--- config.mk ---
export PLATFORM = ihp-sg13g2
export DESIGN_NAME = lcb_word_packer
export DESIGN_NICKNAME = d
export VERILOG_FILES = /design/src/rtl/lcb_word_packer.sv
export SDC_FILE = /design/constraint.sdc
export NUM_CORES = 1
export LEC_CHECK = 0
export ABC_AREA = 1
export BUFFER_PORTS_ARGS = -buffer_cell sg13g2_buf_4
export CORE_MARGIN = 20
export CORE_UTILIZATION = 45
export CTS_BUF_LIST = sg13g2_buf_8
export DETAILED_ROUTE_END_ITERATION = 16
export PLACE_DENSITY = 0.68
export SLEW_MARGIN = 20
export SYNTH_ARGS = -nofsm -noshare
export SYNTH_HDL_FRONTEND = slang
export SYNTH_SLANG_ARGS = --single-unit
--- constraint.sdc ---
create_clock -name clk -period 2.1 [get_ports clk]
set_clock_uncertainty 0.2 [all_clocks]
set_input_delay 0.42 -clock clk [delete_from_list [all_inputs] [get_ports clk]]
set_output_delay 0.42 -clock clk [all_outputs]
set_load 0.005 [all_outputs]
--- src/rtl/lcb_word_packer.sv ---
// LCB response packet framer: collects sync, data and checksum bytes from the UART
// and flushes a verified packet of 12-bit orbit words into the ping-pong buffer.
module lcb_word_packer #(
    parameter int unsigned WORDS     = 7,
    parameter logic [7:0]  SYNC      = 8'h7E,
    parameter logic [9:0]  BASE_ADDR = 10'd0,
    parameter logic [15:0] TIMEOUT   = 16'd8000
) (
    input  logic        clk,
    input  logic        reset,
    input  logic [7:0]  rxData,
    input  logic        rxValid,
    input  logic [4:0]  slot,
    output logic [11:0] wrdOut,
    output logic [9:0]  wrdAddr,
    output logic        wren,
    output logic        pktDone,
    output logic        pktErr,
    output logic [1:0]  errCode
);

    typedef enum logic [2:0] {IDLE, LO, HI, CSUM, FLUSH} state_t;

    localparam logic [3:0] LAST_IDX    = 4'(WORDS - 1);
    localparam logic [3:0] NUM_WORDS   = 4'(WORDS);
    localparam logic [1:0] ERR_FORMAT  = 2'd1;
    localparam logic [1:0] ERR_CSUM    = 2'd2;
    localparam logic [1:0] ERR_TIMEOUT = 2'd3;

    state_t      state;
    logic        rx_prev;
    logic        byte_valid;
    logic [7:0]  byte_q;
    logic [3:0]  idx;
    logic [7:0]  lo_byte;
    logic [7:0]  xor_q;
    logic [15:0] timer;
    logic [9:0]  base_q;
    // Sized to the full 4-bit index range so idx selects without width games.
    logic [11:0] words [16];

    // One accepted byte per rxValid rising edge; edges landing in FLUSH are dropped.
    always_ff @(posedge clk) begin
        if (reset) begin
            rx_prev    <= 1'b0;
            byte_valid <= 1'b0;
            byte_q     <= '0;
        end else begin
            rx_prev    <= rxValid;
            byte_valid <= rxValid && !rx_prev && (state != FLUSH);
            if (rxValid && !rx_prev) begin
                byte_q <= rxData;
            end
        end
    end

    always_ff @(posedge clk) begin
        if (!reset && byte_valid && state == HI && byte_q[7:4] == 4'h0) begin
            words[idx] <= {byte_q[3:0], lo_byte};
        end
    end

    always_ff @(posedge clk) begin
        if (reset) begin
            state   <= IDLE;
            idx     <= '0;
            lo_byte <= '0;
            xor_q   <= '0;
            timer   <= '0;
            base_q  <= '0;
            wrdOut  <= '0;
            wrdAddr <= '0;
            wren    <= 1'b0;
            pktDone <= 1'b0;
            pktErr  <= 1'b0;
            errCode <= '0;
        end else begin
            wren    <= 1'b0;
            pktDone <= 1'b0;
            pktErr  <= 1'b0;
            case (state)
                IDLE: begin
                    if (byte_valid && byte_q == SYNC) begin
                        base_q <= BASE_ADDR + 10'(slot) * 10'(WORDS);
                        idx    <= '0;
                        xor_q  <= '0;
                        timer  <= '0;
                        state  <= LO;
                    end
                end
                LO, HI, CSUM: begin
                    // An accepted byte beats a timeout expiring in the same cycle.
                    if (byte_valid) begin
                        timer <= '0;
                        if (state == LO) begin
                            lo_byte <= byte_q;
                            xor_q   <= xor_q ^ byte_q;
                            state   <= HI;
                        end else if (state == HI) begin
                            if (byte_q[7:4] != 4'h0) begin
                                pktErr  <= 1'b1;
                                errCode <= ERR_FORMAT;
                                state   <= IDLE;
                            end else begin
                                xor_q <= xor_q ^ byte_q;
                                if (idx == LAST_IDX) begin
                                    state <= CSUM;
                                end else begin
                                    idx   <= idx + 4'd1;
                                    state <= LO;
                                end
                            end
                        end else begin
                            if (byte_q == xor_q) begin
                                idx   <= '0;
                                state <= FLUSH;
                            end else begin
                                pktErr  <= 1'b1;
                                errCode <= ERR_CSUM;
                                state   <= IDLE;
                            end
                        end
                    end else if (timer == TIMEOUT - 16'd1) begin
                        pktErr  <= 1'b1;
                        errCode <= ERR_TIMEOUT;
                        state   <= IDLE;
                    end else begin
                        timer <= timer + 16'd1;
                    end
                end
                FLUSH: begin
                    if (idx < NUM_WORDS) begin
                        wren    <= 1'b1;
                        wrdOut  <= words[idx];
                        wrdAddr <= base_q + 10'(idx);
                        idx     <= idx + 4'd1;
                    end else begin
                        pktDone <= 1'b1;
                        state   <= IDLE;
                    end
                end
                default: state <= IDLE;
            endcase
        end
    end

endmodule

==> run metrics <==
reg2reg path depth=8; Synth Instances=1180; top_reg_cell synth=dfrbpq_1; R2R Path Start=state[2]; Die W=255 µm; Vias/cell=5.80; VDD IR-drop max=6910 µV; Worst-Margin Slew=438 ps; TritonCTS clock tree=done; Synth Area per Inst=17.5 µm²; Synth Register Bits=231; DRT iter0 DRCs=380; RSZ-0062 raised after global routing=no; Synth-to-Final Area Change=11.5%; total power=0.00942 W; share of total power in the clock network=0.271; num ports=43; CTS max path bufs=3; HP Class=reg2reg; Metal3 routed WL=15.6 mm; reg2reg setup slack=190 ps; core area=45300 µm²; crit-path max FO=8; Well Taps=0; max-fanout violation count=0; DRC Markers=0; routed wl Metal4=811 µm; post-CTS resize count=0; Fill cells=2632; die area=64800 µm²; IO Port Bufs=41; Overflow after GRT=0; Hold Path Stages=2; part of the cycle the worst path needs=0.909; setup ws final=191 ps; synth unique cells=36; reg2reg end=words[1][1]; crit path launch type=register; HPWL after DPL=27.7 mm; area of placed instances=22100 µm²; CTS H-Tree Depth=3; maxcap violations=0; die height=255 µm; slew margin rel.=0.825; GP Congestion=0.477; Layout Cell Area excl Fill=23100 µm²; Worst EP required=2040 ps; # diodes=0; sequential fraction of the synthesis area=0.547; Yosys warning count=1; Peak Freq=524 MHz; first-pass GRT wire length=57.4 mm; minimum clock period=1910 ps; critical path arrival=1840 ps; antenna viol nets, final=0; pwr/cell area=408 nW/µm²; share of total power in sequential cells=0.650; hold buffers post-CTS=0; sw frac=0.179; Fin. Hold Viols=0; clock sink count=231; Gate power share=0.080; Root Driver=buf_8; hold_sp=words[1][2]; CTS Buf Count=38; Lkg Pwr=1480 nW; # Post-CTS Setup Buffers=0; Worst-Skew Late Latency=280 ps; WHS Endpoint=words[1][2]; DR pass1 iterations=5; FP Rows=56; worst slack at placement=221 ps; Setup CP Type=reg2reg; drt total wl=36.0 mm; share of cells above drive strength 1=0.116; Net Sw Power=0.00169 W; final slew viol count=0; number of global-route vias before repair=8846; status=complete, no violations; Clock transition at path regs=30 ps; crit path capture type=register; Cell Int Power=0.00774 W; non-filler cells, final=1510; Metal2 WL=19.6 mm; placed cell count=1468; pin count of the biggest net entering global routing=9; Post-Route Setup TNS=0 ps; Final #Nets=1524; Cell Area, Synth=20700 µm²; Initial Util=0.457; Final setup viols=0; via count=8753; total global-route track usage=0.0735; antenna violations before repair=0; wire per inst=23.8 µm
## worst max-delay path: stages, from the launching register on
cell      delay (ps)
dfrbpq_1         320
inv_16            50
and3_1           160
nand2_2           80
nor3_2           180
buf_4            180
nand3_1          270
buf_2            210
o21ai_1          110
## how the worst max path moves through the flow
stage              from          end  slack, ps
6_report       state[2]  words[1][1]        190
5_1_grt        state[2]  words[9][0]         50
4_1_cts        state[2]  words[1][1]        200
3_5_place_dp   state[2]  words[1][1]        220
3_3_place_gp   state[2]  words[9][4]        290
2_1_floorplan   slot[3]    base_q[6]        530
## layout by cell type (no fill, tap or decap), drive strengths merged
cell and instances:
dfrbpq 231, tiehi 231, buf 212, o21ai 202, nand2 192, a21oi 116
a22oi 76, inv 71, nor2 50, nor3 45, nand3 32, xor2 13
xnor2 8, nor2b 7, nor4 5, nand4 4, and3 4, nand2b 4
and2 2, a221oi 2, nand3b 2, tielo 1
## synth_stat cells (all sizes together) (7+ instances only)
cell | count | area (µm²)
a21oi | 116 | 1050
a22oi | 76 | 824
buf | 112 | 1860
dfrbpq | 231 | 11300
inv | 70 | 450
nand2 | 192 | 1570
nand3 | 32 | 290
nor2 | 50 | 392
nor2b | 7 | 78.0
nor3 | 45 | 430
o21ai | 202 | 1830
xnor2 | 8 | 116
xor2 | 13 | 189
## cells by family (layout without fill, tap and decap cells)
group | Yosys count | count (layout) | share of synthesized area
buffers and inverters | 183 | 283 | 0.112
other | 2 | 232 | 0.000701
xor gates and xnor gates | 21 | 21 | 0.0147
and+or+nand+nor | 347 | 347 | 0.145
DFF | 231 | 231 | 0.547
AOI/OAI and AO/OA | 396 | 396 | 0.181
## routing by layer
layer | up-vias | GRT usage | share of wire
Metal5 | - | 0 | 0.00081
Metal4 | 4 | 0.00107 | 0.023
Metal3 | 151 | 0.116 | 0.43
Metal2 | 3966 | 0.183 | 0.54
Metal1 | 4632 | - | -
## registers in the layout (all words and copies together) (netlist names), 2 cells and up
register / flops
xor_q: 8
wrdAddr: 9
lo_byte: 8
timer: 16
wrdOut: 12
words: 148
idx: 4
errCode: 2
base_q: 8
byte_q: 8
state: 3
## through the flow
step                hold slack, ps   util
floorplan                     63.8      -
global route                  77.0  0.509
CTS                           76.6  0.509
detailed placement            81.4  0.488
finish                        89.4  0.509
global placement              75.3  0.488
## layout make-up
cell class / count / area, µm² / share of cell area
tie cells: 232 / 1680 / 0.0729
inverters: 70 / 450 / 0.0195
clock inverters: 1 / 5.44 / 0.000236
flip-flops and latches: 231 / 11300 / 0.490
repair buffers: 171 / 1610 / 0.0699
clock buffers: 41 / 967 / 0.0419
multi-input cells: 764 / 7050 / 0.305
## power by group through the flow
stage / logic, W / registers, W / clock network, W
global placement: 0.000733 / 0.00618 / 0
global route: 0.000841 / 0.00612 / 0.00273
floorplan: 0.000536 / 0.00616 / 0
detailed placement: 0.000739 / 0.00618 / 0
CTS: 0.000741 / 0.00612 / 0.00259
finish: 0.000749 / 0.00612 / 0.00255
No activity file was read; power rests on OpenSTA's default activity.
